===== config.mk =====
export PLATFORM = ihp-sg13g2
export DESIGN_NAME = data_mem_ctrl
export DESIGN_NICKNAME = d
export VERILOG_FILES = /design/src/rtl/data_mem_ctrl.sv
export SDC_FILE = /design/constraint.sdc
export NUM_CORES = 1
export LEC_CHECK = 0
export BUFFER_PORTS_ARGS = -buffer_cell sg13g2_buf_2
export CORE_MARGIN = 20
export CORE_UTILIZATION = 30
export CTS_CLUSTER_SIZE = 6
export DETAILED_ROUTE_END_ITERATION = 10
export SYNTH_ARGS = -nofsm -noshare
export SYNTH_HDL_FRONTEND = slang
export SYNTH_SLANG_ARGS = --single-unit

===== constraint.sdc =====
create_clock -name clk -period 1.97 [get_ports clk]
set_input_delay 0.197 -clock clk [delete_from_list [all_inputs] [get_ports clk]]
set_output_delay 0.197 -clock clk [all_outputs]
set_load 0.05 [all_outputs]

===== src/rtl/data_mem_ctrl.sv =====
// Data-side memory controller: connects the core load/store port to block-RAM
// port B and to the MMIO page (display, LEDs, N UART channels).
// Stores complete in the request cycle. Loads take one extra cycle (IDLE -> RESP)
// so that block-RAM read data and captured MMIO values arrive together.
module data_mem_ctrl #(
    parameter logic [19:0] MMIO_BASE   = 20'hAAAAA,
    parameter int          RAM_AW      = 11,
    parameter int          N_UART      = 2,
    parameter logic [11:0] UART_STRIDE = 12'h010,
    parameter int          LED_W       = 16
) (
    input  logic                  clk,
    input  logic                  Rst,
    input  logic                  mem_rea,
    input  logic                  mem_wea,
    input  logic [31:0]           mem_addr,
    input  logic [1:0]            mem_size,
    input  logic                  mem_unsigned,
    input  logic [31:0]           mem_din,
    output logic [31:0]           mem_dout,
    output logic                  mem_ready,
    output logic                  mem_err,
    output logic                  ram_en,
    output logic [3:0]            ram_we,
    output logic [RAM_AW-1:0]     ram_addr,
    output logic [31:0]           ram_din,
    input  logic [31:0]           ram_dout,
    output logic                  disp_wea,
    output logic [31:0]           disp_dat,
    output logic [LED_W-1:0]      led,
    output logic [N_UART-1:0]     tx_wen,
    output logic [8*N_UART-1:0]   uart_din,
    output logic [N_UART-1:0]     rx_ren,
    input  logic [8*N_UART-1:0]   uart_dout,
    input  logic [N_UART-1:0]     rx_data_present,
    input  logic [N_UART-1:0]     tx_full
);

    localparam logic [0:0] ST_IDLE = 1'b0;
    localparam logic [0:0] ST_RESP = 1'b1;

    logic [0:0]       r_state;
    logic [31:0]      r_doutHold;
    logic             r_dispWea;
    logic [31:0]      r_dispDat;
    logic [LED_W-1:0] r_led;
    logic             r_capIsRam;
    logic [31:0]      r_cap;
    logic [1:0]       r_lane;
    logic [1:0]       r_size;
    logic             r_uns;

    logic [19:0]       w_upper;
    logic [11:0]       w_off;
    logic              w_isRam;
    logic              w_isMmio;
    logic              w_unmapped;
    logic              w_misaligned;
    logic              w_idle;
    logic              w_err;
    logic              w_wrOk;
    logic              w_rdAccept;
    logic              w_hitDispWea;
    logic              w_hitDispDat;
    logic              w_hitLed;
    logic              w_uartData;
    logic              w_uartStat;
    logic [N_UART-1:0] w_uartSel;
    logic              w_selTxFull;
    logic              w_selRxPresent;
    logic [7:0]        w_selRxByte;
    logic [11:0]       w_base;
    logic              w_txStall;
    logic [31:0]       w_mmioRead;
    logic [31:0]       w_src;
    logic [7:0]        w_byte;
    logic [15:0]       w_half;
    logic [31:0]       w_readData;

    assign w_upper    = mem_addr[31:12];
    assign w_off      = mem_addr[11:0];
    assign w_isRam    = (w_upper < MMIO_BASE);
    assign w_isMmio   = (w_upper == MMIO_BASE);
    assign w_unmapped = !w_isRam && !w_isMmio;

    // Size 3 is treated as a word, so any size with bit 1 set needs word alignment.
    assign w_misaligned = ((mem_size == 2'd1) && mem_addr[0]) ||
                          (mem_size[1] && (mem_addr[1:0] != 2'b00));

    // A simultaneous load and store request is handled as a store.
    assign w_idle     = !Rst && (r_state == ST_IDLE);
    assign w_err      = w_idle && (mem_rea || mem_wea) && (w_misaligned || w_unmapped);
    assign w_wrOk     = w_idle && mem_wea && !w_misaligned && !w_unmapped;
    assign w_rdAccept = w_idle && mem_rea && !mem_wea && !w_misaligned && !w_unmapped;

    assign w_hitDispWea = w_isMmio && ({w_off[11:2], 2'b00} == 12'h004);
    assign w_hitDispDat = w_isMmio && ({w_off[11:2], 2'b00} == 12'h008);
    assign w_hitLed     = w_isMmio && ({w_off[11:2], 2'b00} == 12'h00C);

    // Locate the UART channel addressed by the offset; lowest channel wins on overlap.
    always_comb begin
        w_uartData     = 1'b0;
        w_uartStat     = 1'b0;
        w_uartSel      = '0;
        w_selTxFull    = 1'b0;
        w_selRxPresent = 1'b0;
        w_selRxByte    = 8'h00;
        w_base         = 12'h400;
        for (int k = N_UART - 1; k >= 0; k--) begin
            w_base = 12'h400 + 12'(k) * UART_STRIDE;
            if (w_isMmio && ({w_off[11:2], 2'b00} == w_base)) begin
                w_uartData     = 1'b1;
                w_uartStat     = 1'b0;
                w_uartSel      = '0;
                w_uartSel[k]   = 1'b1;
                w_selTxFull    = tx_full[k];
                w_selRxPresent = rx_data_present[k];
                w_selRxByte    = uart_dout[8*k +: 8];
            end else if (w_isMmio && ({w_off[11:2], 2'b00} == (w_base + 12'h004))) begin
                w_uartData     = 1'b0;
                w_uartStat     = 1'b1;
                w_uartSel      = '0;
                w_uartSel[k]   = 1'b1;
                w_selTxFull    = tx_full[k];
                w_selRxPresent = rx_data_present[k];
                w_selRxByte    = uart_dout[8*k +: 8];
            end
        end
    end

    assign w_txStall = w_wrOk && w_uartData && w_selTxFull;

    // RAM port: enabled on any accepted RAM access, byte lanes enabled on stores only.
    always_comb begin
        ram_en = (w_wrOk || w_rdAccept) && w_isRam;
        ram_we = 4'b0000;
        if (w_wrOk && w_isRam) begin
            case (mem_size)
                2'd0:    ram_we = 4'b0001 << mem_addr[1:0];
                2'd1:    ram_we = 4'b0011 << mem_addr[1:0];
                default: ram_we = 4'b1111;
            endcase
        end
    end

    assign ram_addr = mem_addr[RAM_AW+1:2];

    // Replicate narrow store data across the word so the enabled lanes see it.
    always_comb begin
        case (mem_size)
            2'd0:    ram_din = {4{mem_din[7:0]}};
            2'd1:    ram_din = {2{mem_din[15:0]}};
            default: ram_din = mem_din;
        endcase
    end

    // UART strobes: TX only when the FIFO has room, RX pop only when data is waiting.
    always_comb begin
        tx_wen   = '0;
        rx_ren   = '0;
        uart_din = '0;
        if (w_wrOk && w_uartData && !w_selTxFull) begin
            tx_wen = w_uartSel;
        end
        if (w_rdAccept && w_uartData && w_selRxPresent) begin
            rx_ren = w_uartSel;
        end
        for (int k = 0; k < N_UART; k++) begin
            if (tx_wen[k]) begin
                uart_din[8*k +: 8] = mem_din[7:0];
            end
        end
    end

    // Value an MMIO load returns; unknown offsets and an empty RX FIFO read as 0.
    always_comb begin
        w_mmioRead = 32'h0;
        if (w_hitDispWea) begin
            w_mmioRead = {31'h0, r_dispWea};
        end else if (w_hitDispDat) begin
            w_mmioRead = r_dispDat;
        end else if (w_hitLed) begin
            w_mmioRead = 32'(r_led);
        end else if (w_uartData && w_selRxPresent) begin
            w_mmioRead = {24'h0, w_selRxByte};
        end else if (w_uartStat) begin
            w_mmioRead = {30'h0, w_selTxFull, w_selRxPresent};
        end
    end

    // Lane extraction and sign/zero extension of the response word.
    always_comb begin
        w_src = r_capIsRam ? ram_dout : r_cap;
        case (r_lane)
            2'd0:    w_byte = w_src[7:0];
            2'd1:    w_byte = w_src[15:8];
            2'd2:    w_byte = w_src[23:16];
            default: w_byte = w_src[31:24];
        endcase
        w_half = r_lane[1] ? w_src[31:16] : w_src[15:0];
        case (r_size)
            2'd0:    w_readData = r_uns ? {24'h0, w_byte} : {{24{w_byte[7]}}, w_byte};
            2'd1:    w_readData = r_uns ? {16'h0, w_half} : {{16{w_half[15]}}, w_half};
            default: w_readData = w_src;
        endcase
    end

    // Handshake outputs: loads wait for RESP, stalled UART stores wait for TX room.
    always_comb begin
        mem_ready = 1'b1;
        mem_err   = w_err;
        if (Rst) begin
            mem_ready = 1'b0;
        end else if (r_state == ST_RESP) begin
            mem_ready = 1'b1;
        end else if (w_rdAccept || w_txStall) begin
            mem_ready = 1'b0;
        end
    end

    // Load data is live during RESP, zero on an error cycle, and held otherwise.
    always_comb begin
        if (Rst) begin
            mem_dout = 32'h0;
        end else if (r_state == ST_RESP) begin
            mem_dout = w_readData;
        end else if (w_err) begin
            mem_dout = 32'h0;
        end else begin
            mem_dout = r_doutHold;
        end
    end

    // Load FSM and capture of the request attributes needed in RESP.
    always_ff @(posedge clk) begin
        if (Rst) begin
            r_state    <= ST_IDLE;
            r_doutHold <= 32'h0;
            r_capIsRam <= 1'b0;
            r_cap      <= 32'h0;
            r_lane     <= 2'b00;
            r_size     <= 2'b00;
            r_uns      <= 1'b0;
        end else if (r_state == ST_RESP) begin
            r_doutHold <= w_readData;
            r_state    <= ST_IDLE;
        end else if (w_err) begin
            r_doutHold <= 32'h0;
        end else if (w_rdAccept) begin
            r_state    <= ST_RESP;
            r_capIsRam <= w_isRam;
            r_cap      <= w_mmioRead;
            r_lane     <= mem_addr[1:0];
            r_size     <= mem_size;
            r_uns      <= mem_unsigned;
        end
    end

    // MMIO register stores take effect on the edge that completes the request.
    always_ff @(posedge clk) begin
        if (Rst) begin
            r_dispWea <= 1'b0;
            r_dispDat <= 32'h0;
            r_led     <= '0;
        end else if (w_wrOk) begin
            if (w_hitDispWea) r_dispWea <= mem_din[0];
            if (w_hitDispDat) r_dispDat <= mem_din;
            if (w_hitLed)     r_led     <= mem_din[LED_W-1:0];
        end
    end

    assign disp_wea = r_dispWea;
    assign disp_dat = r_dispDat;
    assign led      = r_led;

endmodule


Yosys cells after proc, flatten, opt, wreduce, memory -nomap -nowiden
Cells that the tools add are included.
Word-level totals
  output and inout bits: 151
  word-level logic and storage cells: 124
  bits of input ports: 123
  register bits after elaboration: 120
Operators by class
  reductions and logical operators: 49
  $lt $le $gt $ge: 1
  bitwise operators: 2
  mux-type cells: 48
  shifts and indexed selects: 2
  eq/ne operators: 12
Operators by type and width (count)
  32-bit two-way mux: 8
  32-bit case mux with 2 select lines: 2
  8-bit two-way mux: 7
  10-bit by 9-bit == test with 1-bit output, second input constant: 4
  16-bit two-way mux: 2
  1-bit logical AND: 28
  8-bit case mux with 3 select lines: 1
  10-bit by 2-bit == test with 1-bit output, second input constant: 2
  20-bit == test, second input constant: 1
  20-bit < comparator, second input constant: 1
  1-bit two-way mux: 19
  2-bit two-way mux: 7
  10-bit by 1-bit == test with 1-bit output, second input constant: 1
  4-bit case mux with 2 select lines: 1
  1-bit zero test: 7
  2-bit by 1-bit == test with 1-bit output, second input constant: 3
  2-bit zero test: 3
  2-bit AND reduction: 3
  1-bit logical OR: 5
  4-bit two-way mux: 1
  1-bit by 2-bit << shifter with 4-bit output, first input constant: 1
  2-bit by 2-bit << shifter with 4-bit output, first input constant: 1
  3-bit AND reduction: 1
  3-bit OR reduction: 1
  3 further kinds: 4

Logic depth before layout (Yosys ltp)
Gate-level depths: netlist (run 1).
  depth in word-level cells: 12
  depth in mapped cells: 11
  mapped depth without buffers: 7

Worst setup path before layout (run 1)
Ideal clock, no wire load.
  path kind: input -> output
  start point: input port mem_addr[0]
  end point: output port rx_ren[0]
  arrival time: 1.816 ns
  stages: 10
  buffers on the path: 4
  slack: -0.043 ns
  data required time: 1.773 ns
  cells stage by stage: buf_8 -> or2_1 -> a221oi_1 -> buf_4 -> nand3b_1 -> inv_1 -> o21ai_1 -> buf_2 -> buf_2 -> nor4_1
On the way
  longest elaborated chain between the ends: 9
  elaborated cells between the ends (all ways): 10
  classes of those cells: mux (1); reduce/logical (9)
RTL lines
  start, declared: line 16  | input logic [31:0] mem_addr,
  2-bit nonzero test: line 88  | (mem_size[1] && (mem_addr[1:0] != 2'b00));
  1-bit logical AND: line 88
  1-bit logical OR (*): line 87  | assign w_misaligned = ((mem_size == 2'd1) && mem_addr[0]) ||
  1-bit zero test (*): line 94  | assign w_rdAccept = w_idle && mem_rea && !mem_wea && !w_misaligned && !w_unmapped;
  1-bit logical AND (*) (2 in series): line 94
  1-bit logical AND (*) (2 in series): line 165  | if (w_rdAccept && w_uartData && w_selRxPresent) begin
  2-bit two-way mux (*): line 165
  end, declared: line 33  | output logic [N_UART-1:0] rx_ren,
Every way passes the cells marked *; elsewhere a longest branch is shown, timed or not.

Final worst setup path (run 1)
  start point: register r_state
  end point: output port uart_din[3]
On the way
  longest elaborated chain between the ends: 9
RTL lines
  start, declared: line 42  | logic [0:0] r_state;
  start signal, assigned: line 237  | r_state <= ST_IDLE;
  start signal, assigned: line 246  | r_state <= ST_IDLE;
  start signal, assigned: line 250  | r_state <= ST_RESP;
  1-bit NOT (no line)
  1-bit logical AND: line 91  | assign w_idle = !Rst && (r_state == ST_IDLE);
  1-bit logical AND (3 in series): line 93  | assign w_wrOk = w_idle && mem_wea && !w_misaligned && !w_unmapped;
  1-bit logical AND (2 in series): line 162  | if (w_wrOk && w_uartData && !w_selTxFull) begin
  2-bit two-way mux: line 162
  8-bit two-way mux: line 169  | if (tx_wen[k]) begin
  end, declared: line 32  | output logic [8*N_UART-1:0] uart_din,
No other way between the ends.

==> summary.txt, run 1 <==
Run status
  – Status: finished, violations left
  – Failing checks: max-fanout violations

Timing
  – Pins over their fanout limit: 1
  – Slew @ Worst Pin: 0.4603 ns
  – Fmax: 519.5 MHz
  – Minimum clock period: 1.925 ns
  – Slew HR: 0.8164
  – Final hold vios: 0
  – Hold_ws: 0.02062 ns
  – Final Setup Violations: 0
  – Tcrit/Tclk final: 0.9772
  – Max-slew violations: 0
  – Setup Skew: 0.01061 ns
  – RSZ-0062 raised after global routing: true

Cells and area
  – Final instance area: 20230 sq um
  – Nets: 1584
  – Layout fillers: 2945
  – # diodes: 0
  – Syn-to-layout area delta: 40.36%
  – Share of layout cells above drive strength 1: 0.2658

Clocking
  – Sink Count: 120
  – Clock latency on the worst-skew pair: 0.37 ns
  – CTS Buffer Depth: 3
  – CTS H-tree lvls: 5
  – CTS Buf Count: 49
  – CTS tree: done
  – CTS Root Cell: buf_8
  – Clk slew on worst S/H paths: 0.02 ns

Setup path
  – R2r worst-path depth: 12
  – Data arrival time of the worst path: 1.73 ns
  – Worst r2r src: r_state
  – CP delay by family, top: simple AND/OR/NAND/NOR gates
  – Crit-path max cell delay: 0.17 ns
  – Critical path, cell by cell: or2_2 > a221oi_1 > buf_2 > and2_2 > nand4_1 > buf_2 > nor3_2 > buf_8 > and2_1 > buf_8
  – Setup crit end kind: output port
  – Crit-path max FO: 8
  – WP buf/inv: 4
  – CP required: 1.77 ns
  – Crit start category: register
  – Slowest CP cell: dfrbpq_1
  – Reg2reg setup slack: 0.17 ns
  – WS Path Type: register to output port
  – Critical R2R Capture: r_cap[13]

Floorplanning
  – Well-tap cell count: 0
  – Area of the core: 47160 sq um
  – Die Wd: 259.2 microns
  – Area of the die: 67180 sq um
  – Row count: 57
  – Die Y: 259.2 microns
  – Initial core utilization: 0.3056
  – # IOs: 274

Synth
  – Compound-Gate Fraction of Synth Area: 0.1306
  – Syn_area_per_cell: 14.69 sq um
  – Synth Flop Type: dfrbpq_1
  – Post-synthesis mux area share: 0.1362
  – Biggest area consumer among synthesized cells: dfrbpq_1
  – Commonest cells post-synth: nand2_1, dfrbpq_1, mux2_1
  – Synth Cell Area: 14410 sq um
  – Simple-gate portion of the synthesized area: 0.2584
  – Synth warnings: 1
  – Largest family of logic cells by synthesized area: simple AND/OR/NAND/NOR gates
  – Yosys top cell area share: 0.4079
  – Cell variety after synth: 34
  – Syn Inst Count: 981
  – Synth Register Bits: 120
  – XOR/XNOR Fraction of Synth Area: 0
  – Sequential area share after synthesis: 0.4079
  – Most frequent cell after synthesis: nand2_1
  – Synth top area cells: dfrbpq_1, mux2_1, nand2_1, a21oi_1, and2_1

Min path
  – WHS Endpoint: disp_dat[23]
  – Hold Path Stages: 3
  – Hold wc startpoint: mem_din[23]
  – Worst Hold Class: primary input to register

Detailed routing
  – Detailed-route via count: 8320
  – Avg Vias per Cell: 5.671
  – Number of routed nets with antenna violations: 0
  – Routed WL per cell: 31.41 microns
  – First drt pass iteration count: 4
  – Final wirelength: 46.08 mm
  – Post-route DRC: 0
  – DRT iter0 DRCs: 360

Global route
  – GRT Overall Usage: 0.08852
  – GRT overflow: 0
  – First-pass GRT wire length: 64.51 mm
  – Vias in the first global route: 8479
  – Initial antenna violation count: 0
  – Largest net degree at the start of global routing: 17

Power and ir drop
  – Leakage: 1811 nW
  – Pwr/cell area: 361.5 nW/um^2
  – Max IR drop VDD: 0.01153 V

Placement
  – Post-DP Area: 17890 sq um
  – Placer Congestion: 0.6294
  – Detailed Place HPWL: 37.98 mm
  – Buffers on Ports: 273

Flow run
  – Max cap viols: 0
==> layer usage <==
metal,routed length (microns),GRT usage
Metal2,22170,0.2007
Metal5,0,0
Metal4,1475,0.001300
Metal3,22440,0.1561
==> state kept, by name, indices dropped and copies added, names as in the netlist <==
signal / cells
r_capIsRam: 1
r_size: 2
r_lane: 2
r_state: 1
r_uns: 1
led: 16
disp_wea: 1
disp_dat: 32
r_doutHold: 32
r_cap: 32
==> timing repair <==
| action | in CTS | in global routing |
|---|---|---|
| pin swaps | 6 | 16 |
| endpoints found under the hold margin | 1 | 1 |
| resized for setup | 59 | 41 |
| endpoints found under the setup margin | 52 | 54 |
| setup buffers | 12 | 15 |
| hold buffers | 1 | 1 |
==> cell type report <==
class | instances | area, sq um | area share
tie cells | 120 | 870.9 | 0.04305
flip-flops and latches | 120 | 5882 | 0.2908
repair buffers | 421 | 4229 | 0.2091
clock buffers | 49 | 1504 | 0.07435
clock inverters | 8 | 43.55 | 0.002152
inverters | 12 | 72.58 | 0.003587
multi-input cells | 737 | 7628 | 0.3770
==> report_power, final <==
group          total, mW  internal [mW]  switching, mW
clock network       3.42           2.42           1.00
logic              0.582          0.212          0.370
registers           3.31           3.31        0.00326
total               7.31           5.94           1.38
==> cell usage in the layout (no fill, tap or decap), types with 3 or more instances in the layout <==
cell      instances
a21o_1           13
a21oi_1          94
a22oi_1          11
and2_1           79
and2_2            5
and3_1            5
buf_1           104
buf_16           16
buf_2           256
buf_4            30
buf_8            62
dfrbpq_1        118
inv_1            18
mux2_1          103
nand2_1         149
nand2b_1         12
nand3_1          49
nand3b_1          3
nand4_1          12
nor2_1           28
nor2b_1          56
nor3_1           11
nor3_2            3
nor4_2            4
o21ai_1          78
or2_1             3
tiehi           120
==> stage by stage <==
step | std cells | setup TNS (ns) | worst slack [ns] | power [mW] | util
2_1_floorplan | 1100 | -0.08696 | -0.04348 | 3.673 | -
3_3_place_gp | 1381 | -0.006138 | -0.003691 | 3.888 | 0.3794
3_5_place_dp | 1381 | -0.01358 | -0.01106 | 3.892 | 0.3794
4_1_cts | 1451 | -0.05768 | -0.01332 | 7.318 | 0.4216
5_1_grt | 1467 | -0.5248 | -0.04262 | 7.507 | 0.4290
6_report | 1467 | 0 | 0.04489 | 7.314 | 0.4290
==> cell families (layout without fill, tap and decap cells) <==
kind of cell | Yosys count | count (layout)
DFF | 120 | 120
and+or+nand+nor | 432 | 432
other | 1 | 120
muxes | 106 | 106
AOI/OAI and AO/OA | 199 | 199
buffers and inverters | 123 | 490
==> how the worst max path moves through the flow <==
stage	startpoint	cells past startpoint	to
3_3_place_gp	mem_addr[31]	12	mem_dout[27]
6_report	r_state	10	uart_din[3]
3_5_place_dp	mem_addr[30]	12	mem_dout[29]
4_1_cts	r_state	9	uart_din[10]
5_1_grt	r_state	10	uart_din[3]
2_1_floorplan	mem_addr[0]	10	rx_ren[0]
==> worst reg2reg max path, delay by kind of cell (launching register included) <==
family | cells | stage delay, ns
buffers and inverters | 7 | 0.83
AOI/OAI and AO/OA | 2 | 0.22
muxes | 1 | 0.18
DFF | 1 | 0.17
and+or+nand+nor | 2 | 0.27
Power figures use the tool's default switching activity.
==> run 2, diff against run 1 <==
CTS_BUF_LIST = sg13g2_buf_8   (was not set)
==> run 2 against run 1 <==
Effect of this change: the flow still finishes with violations (max-fanout violations); sequential share of layout area is 0.82 points higher; total power is 9.5% lower; fmax is 0.19% lower; non-clock buffer count is 10 lower; clock power is 20% lower; global-route usage is 0.065 points lower; wire length is 0.12% lower; setup slack worse by 0.0036 ns; worst hold slack better by 0.058 ns; design area is 2.7% lower; clock skew is 0.0095 ns higher; die area stayed put.
==> summary.txt, run 2 (synthesized netlist as in run 1, its figures left out) <==
Floorplanning
  – Area of the core: 47160 sq um (unchanged)
  – # IOs: 274 (unchanged)
  – Area of the die: 67180 sq um (unchanged)
  – Row count: 57 (unchanged)
  – Die Wd: 259.2 microns (unchanged)
  – Die Y: 259.2 microns (unchanged)
  – Initial core utilization: 0.3056 (unchanged)
  – Well-tap cell count: 0 (unchanged)

Setup path
  – Reg2reg setup slack: 0.13 ns (-0.04 ns)
  – Setup crit end kind: output port
  – WS Path Type: register to output port
  – Data arrival time of the worst path: 1.73 ns (about the same)
  – Crit start category: register
  – CP required: 1.77 ns (about the same)
  – Crit-path max FO: 8 (unchanged)

Global route
  – Vias in the first global route: 8440 (-0.46%)
  – Largest net degree at the start of global routing: 17 (unchanged)
  – GRT Overall Usage: 0.08787 (-0.0006482)
  – Initial antenna violation count: 0 (unchanged)
  – GRT overflow: 0 (unchanged)
  – First-pass GRT wire length: 63.89 mm (-0.96%)

Clocking
  – Hold_buf cts: 0 (-1)
  – CTS H-tree lvls: 5 (unchanged)
  – Clock latency on the worst-skew pair: 0.32 ns (-0.05 ns)
  – CTS Buffer Depth: 3 (unchanged)
  – Clk slew on worst S/H paths: 0.02 ns (about the same)
  – Sink Count: 120 (unchanged)
  – CTS tree: done
  – CTS Buf Count: 49 (unchanged)
  – CTS Root Cell: buf_8

Timing
  – Setup Skew: 0.02011 ns (+0.009507 ns)
  – RSZ-0062 raised after global routing: true
  – Final Setup Violations: 0 (unchanged)
  – Minimum clock period: 1.929 ns (+0.003641 ns)
  – Slew @ Worst Pin: 0.4669 ns (+0.006545 ns)
  – Tcrit/Tclk final: 0.9791 (+0.001848)
  – Fmax: 518.5 MHz (-0.19%)
  – Final hold vios: 0 (unchanged)
  – Setup TNS: 0 ns (unchanged)
  – Max-slew violations: 0 (unchanged)
  – Pins over their fanout limit: 1 (unchanged)
  – Slew HR: 0.8138 (-0.002610)

Placement
  – Buffers on Ports: 273 (unchanged)
  – Placed instance count: 1381 (unchanged)
  – Post-DP Area: 17890 sq um (unchanged)
  – Placer Congestion: 0.6294 (unchanged)
  – Detailed Place HPWL: 37.98 mm (unchanged)

Power and ir drop
  – Design Power: 6.622 mW (-9.5%)
  – Max IR drop VDD: 0.008665 V (-25%)
  – Pwr/cell area: 336.4 nW/um^2 (-6.9%)
  – Leakage: 1828 nW (+0.96%)

Run status
  – Status: finished, violations left
  – Failing checks: max-fanout violations

Detailed routing
  – Metal3 Routed Length: 22.43 mm (about the same)
  – Avg Vias per Cell: 5.695 (+0.41%)
  – Post-route DRC: 0 (unchanged)
  – Wire length on Metal4: 1.507 mm (+2.2%)
  – WL Metal2: 22.08 mm (-0.39%)
  – DRT iter0 DRCs: 439 (+22%)
  – Final wirelength: 46.03 mm (-0.12%)
  – Detailed-route via count: 8297 (-0.28%)
  – Number of routed nets with antenna violations: 0 (unchanged)
  – First drt pass iteration count: 5 (+1)
  – Routed WL per cell: 31.59 microns (+0.56%)

Min path
  – Worst Hold Class: primary input to register

Cells and area
  – Final instance area: 19680 sq um (-2.7%)
  – Nets: 1574 (-0.63%)
  – Most frequent cells in the layout: buf_2, nand2_1, tiehi, dfrbpq_1, mux2_1
  – Layout fillers: 2996 (+1.7%)
  – Multi-input logic area: 7610 sq um (-0.24%)
  – Fin cells: 1457 (-0.68%)
  – Commonest non-fill, non-tap cell in the layout: buf_2
  – Fin util: 0.4174 (-0.01158)
  – Syn-to-layout area delta: 36.57%
  – Sequential cell area: 5884 sq um (about the same)
  – Share of layout cells above drive strength 1: 0.2622 (-0.003666)
  – # diodes: 0 (unchanged)

Flow run
  – Max cap viols: 0 (unchanged)
==> run 2: area by class of cell <==
type                            count  share of cell area
Clock buffer                       49             0.05872
Clock inverter                      8            0.002212
Inverter                           12            0.003595
Multi-Input combinational cell    737              0.3866
Sequential cell                   120              0.2989
Tie cell                          120             0.04424
Timing Repair Buffer              411              0.2057
==> run 2: final timing paths <==
kind	start	endpoint	cells past startpoint
setup / recovery	r_state	uart_din[1]	9
hold / removal	mem_unsigned	r_uns	2
hold reg to reg	disp_dat[3]	disp_dat[3]	2
setup reg to reg	r_state	r_cap[13]	11
==> run 2: power by group <==
part | internal, mW | switching [mW] | total, mW
Clock | 1.83 | 0.906 | 2.74
Combinational | 0.207 | 0.367 | 0.575
Sequential | 3.31 | 0.00316 | 3.31
==> run 2: timing repair <==
| item | CTS | global route |
|---|---|---|
| resized for setup | 15 | 64 |
| setup buffers | 3 | 16 |
| setup endpoints to repair | 49 | 50 |
| pin swaps | 1 | 15 |
==> run 2: critical path: stages, from the launching register on <==
cell	delay, ns
dfrbpq_2	0.18
or2_2	0.16
a221oi_1	0.17
and2_2	0.18
nand4_1	0.10
buf_2	0.12
nor3_2	0.17
buf_8	0.13
and2_1	0.12
buf_8	0.10
==> run 2: metal layers <==
layer,part of all wire,track usage,vias to the layer above
Metal2,0.48,0.1975,3855
Metal5,0.00013,0,-
Metal1,-,-,4242
Metal3,0.49,0.1563,198
Metal4,0.033,0.001300,2
==> run 2: metrics by stage <==
step / hold WS [ns] / worst slack [ns]
global route: 0.02459 / -0.06134
CTS: 0.06197 / -0.0006565
floorplan: 0.3074 / -0.04348
detailed placement: 0.2988 / -0.01106
finish: 0.07892 / 0.04125
global placement: 0.2979 / -0.003691
==> run 3, diff against run 2 <==
CORE_ASPECT_RATIO = 0.5   (was not set)
==> run 3 against run 2 <==
Effect of this change: the run still ends with max-fanout violations unresolved; sequential share of layout area increased by 0.52 points; sequential power barely moved; fmax is 2.6% higher; largest cell class unchanged; sequential cell count stayed put; setup slack improved by 0.049 ns; via count fell by 2.3%; register-to-register slack gained 0.12 ns.
==> summary.txt, run 3 (synthesized netlist as in run 1, its figures left out) <==
Run status
  – Status: finished, violations left
  – Failing checks: max-fanout violations

Floorplanning
  – Row count: 40 (-30%)
  – # IOs: 274 (unchanged)
  – Initial core utilization: 0.3079 (+0.002274)
  – Die Y: 195.0 microns (-25%)
  – Well-tap cell count: 0 (unchanged)
  – Die Wd: 350.0 microns (+35%)
  – Area of the core: 46810 sq um (-0.74%)
  – Area of the die: 68240 sq um (+1.6%)

Cells and area
  – Fin util: 0.4132 (-0.004220)
  – Most frequent cells in the layout: buf_2, nand2_1, tiehi, dfrbpq_1, mux2_1
  – Commonest non-fill, non-tap cell in the layout: buf_2
  – Share of layout cells above drive strength 1: 0.2505 (-0.01166)
  – Final instance area: 19340 sq um (-1.7%)
  – Layout fillers: 2992 (-0.13%)
  – Syn-to-layout area delta: 34.19%
  – # diodes: 0 (unchanged)
  – Nets: 1562 (-0.76%)

Global route
  – Largest net degree at the start of global routing: 17 (unchanged)
  – Vias in the first global route: 8208 (-2.7%)
  – GRT Overall Usage: 0.08115 (-0.006714)
  – GRT overflow: 0 (unchanged)
  – Initial antenna violation count: 0 (unchanged)
  – First-pass GRT wire length: 62.53 mm (-2.1%)

Power and ir drop
  – Max IR drop VDD: 0.004628 V (-47%)
  – Sw Share: 0.1871 (-0.005753)
  – Pwr/cell area: 339.6 nW/um^2 (+0.95%)
  – Design Power: 6.568 mW (-0.81%)
  – Leakage: 1816 nW (-0.66%)
  – Clock power share: 0.410 (-0.003)
  – Pint: 5.338 mW (-0.10%)
  – Combinational share of power: 0.086 (about the same)
  – Switching pwr: 1.229 mW (-3.8%)
  – Reg power frac: 0.504 (+0.004)

Setup path
  – Crit-path max FO: 8 (unchanged)
  – Critical R2R Capture: r_cap[22]
  – R2r worst-path depth: 11 (unchanged)
  – Worst r2r src: r_state
  – WS Path Type: register to output port
  – Reg2reg setup slack: 0.25 ns (+0.12 ns)
  – Beginning of the critical path: r_state
  – CP required: 1.77 ns (about the same)
  – Crit start category: register
  – Data arrival time of the worst path: 1.68 ns (-0.05 ns)
  – Setup crit end kind: output port

Detailed routing
  – Number of routed nets with antenna violations: 0 (unchanged)
  – Final wirelength: 43.54 mm (-5.4%)
  – DRT iter0 DRCs: 456 (+3.9%)
  – Avg Vias per Cell: 5.612 (-1.5%)
  – First drt pass iteration count: 4 (-1)
  – Post-route DRC: 0 (unchanged)
  – Routed WL per cell: 30.13 microns (-4.6%)
  – Detailed-route via count: 8109 (-2.3%)

Placement
  – Post-DP Area: 17750 sq um (-0.81%)
  – Buffers on Ports: 273 (unchanged)
  – Placer Congestion: 0.5024 (-20%)
  – Detailed Place HPWL: 36.30 mm (-4.4%)

Clocking
  – CTS tree: done
  – CTS H-tree lvls: 5 (unchanged)
  – Hold_buf cts: 0 (unchanged)
  – Clock latency on the worst-skew pair: 0.30 ns (-0.02 ns)
  – Clk slew on worst S/H paths: 0.03 ns (about the same)
  – CTS Buffer Depth: 3 (unchanged)
  – CTS Buf Count: 49 (unchanged)
  – CTS Root Cell: buf_8
  – Sink Count: 120 (unchanged)

Timing
  – Max-slew violations: 0 (unchanged)
  – Setup TNS: 0 ns (unchanged)
  – Tcrit/Tclk final: 0.9542 (-0.02487)
  – Slew @ Worst Pin: 0.3210 ns (-0.1459 ns)
  – Pins over their fanout limit: 1 (unchanged)
  – Final Setup Violations: 0 (unchanged)
  – Hold_ws: 0.08660 ns (+0.007687 ns)
  – Setup Skew: 0.005975 ns (-0.01414 ns)
  – Slew HR: 0.8720 (+0.05819)
  – RSZ-0062 raised after global routing: true
  – Minimum clock period: 1.880 ns (-0.04900 ns)
  – Fmax: 532.0 MHz (+2.6%)
  – Final hold vios: 0 (unchanged)

Min path
  – Hold Path Stages: 3 (+1)
  – Hold wc startpoint: mem_din[23]
  – WHS Endpoint: disp_dat[23]
  – Worst Hold Class: primary input to register

Flow run
  – Max cap viols: 0 (unchanged)
==> run 3: cell types whose count changed in the layout (fill, tap and decap cells not counted), moves of 2 or more <==
cell / change
buf_1: +3
and2_1: +2
buf_8: -20
buf_2: -9
and2_2: -2
buf_4: +14
==> run 3: worst max-delay path by stage <==
stage | endpoint | slack (ns) | depth (start not counted)
after CTS | mem_dout[2] | 0.02 | 9
after detailed placement | mem_dout[8] | 0.13 | 11
after floorplan | rx_ren[0] | -0.04 | 10
after global placement | mem_dout[10] | 0.17 | 11
after global routing | mem_dout[2] | -0.04 | 9
final | mem_dout[8] | 0.09 | 10
==> run 3: critical path, cell delays in order (launching register included) <==
cell and delay (ns):
dfrbpq_2 0.18, or2_1 0.17, a221oi_1 0.16, buf_2 0.16, buf_4 0.13, buf_4 0.11
buf_4 0.11, and2_1 0.09, o21ai_1 0.06, nand3_1 0.10, buf_8 0.11
==> run 3: metrics by stage <==
| step | cells | setup WS [ns] |
|---|---|---|
| detailed placement | 1376 | 0.1292 |
| floorplan | 1100 | -0.04348 |
| finish | 1445 | 0.09025 |
| global route | 1445 | -0.03827 |
| global placement | 1376 | 0.1712 |
| CTS | 1433 | 0.02471 |
==> run 3: final cells by class <==
class | instances | area [sq um] | area share
clock inverters | 8 | 43.55 | 0.002251
inverters | 12 | 70.76 | 0.003659
flip-flops and latches | 120 | 5882 | 0.3041
repair buffers | 399 | 3721 | 0.1924
clock buffers | 49 | 1156 | 0.05976
tie cells | 120 | 870.9 | 0.04503
multi-input cells | 737 | 7597 | 0.3928
==> run 3: timing repair <==
item                       CTS  global route
setup buffers                0            12
gates resized for setup      7            50
setup endpoints to repair   21            44
pin swaps                    0            13
cloned                       0             0
hold endpoints to repair     0             0
==> run 3: routing by layer <==
layer	vias up	routed length, microns	track usage
Metal2	3710	25220	0.2165
Metal3	176	16900	0.1175
Metal1	4223	-	-
Metal5	-	0	0
Metal4	0	1415	0.0009903
==> run 3: power by group through the flow <==
stage | Sequential (mW) | Clock [mW] | Combinational (mW)
floorplan | 3.34 | 0 | 0.338
global placement | 3.34 | 0 | 0.552
detailed placement | 3.34 | 0 | 0.553
CTS | 3.31 | 2.71 | 0.555
global route | 3.31 | 2.84 | 0.606
finish | 3.31 | 2.69 | 0.565
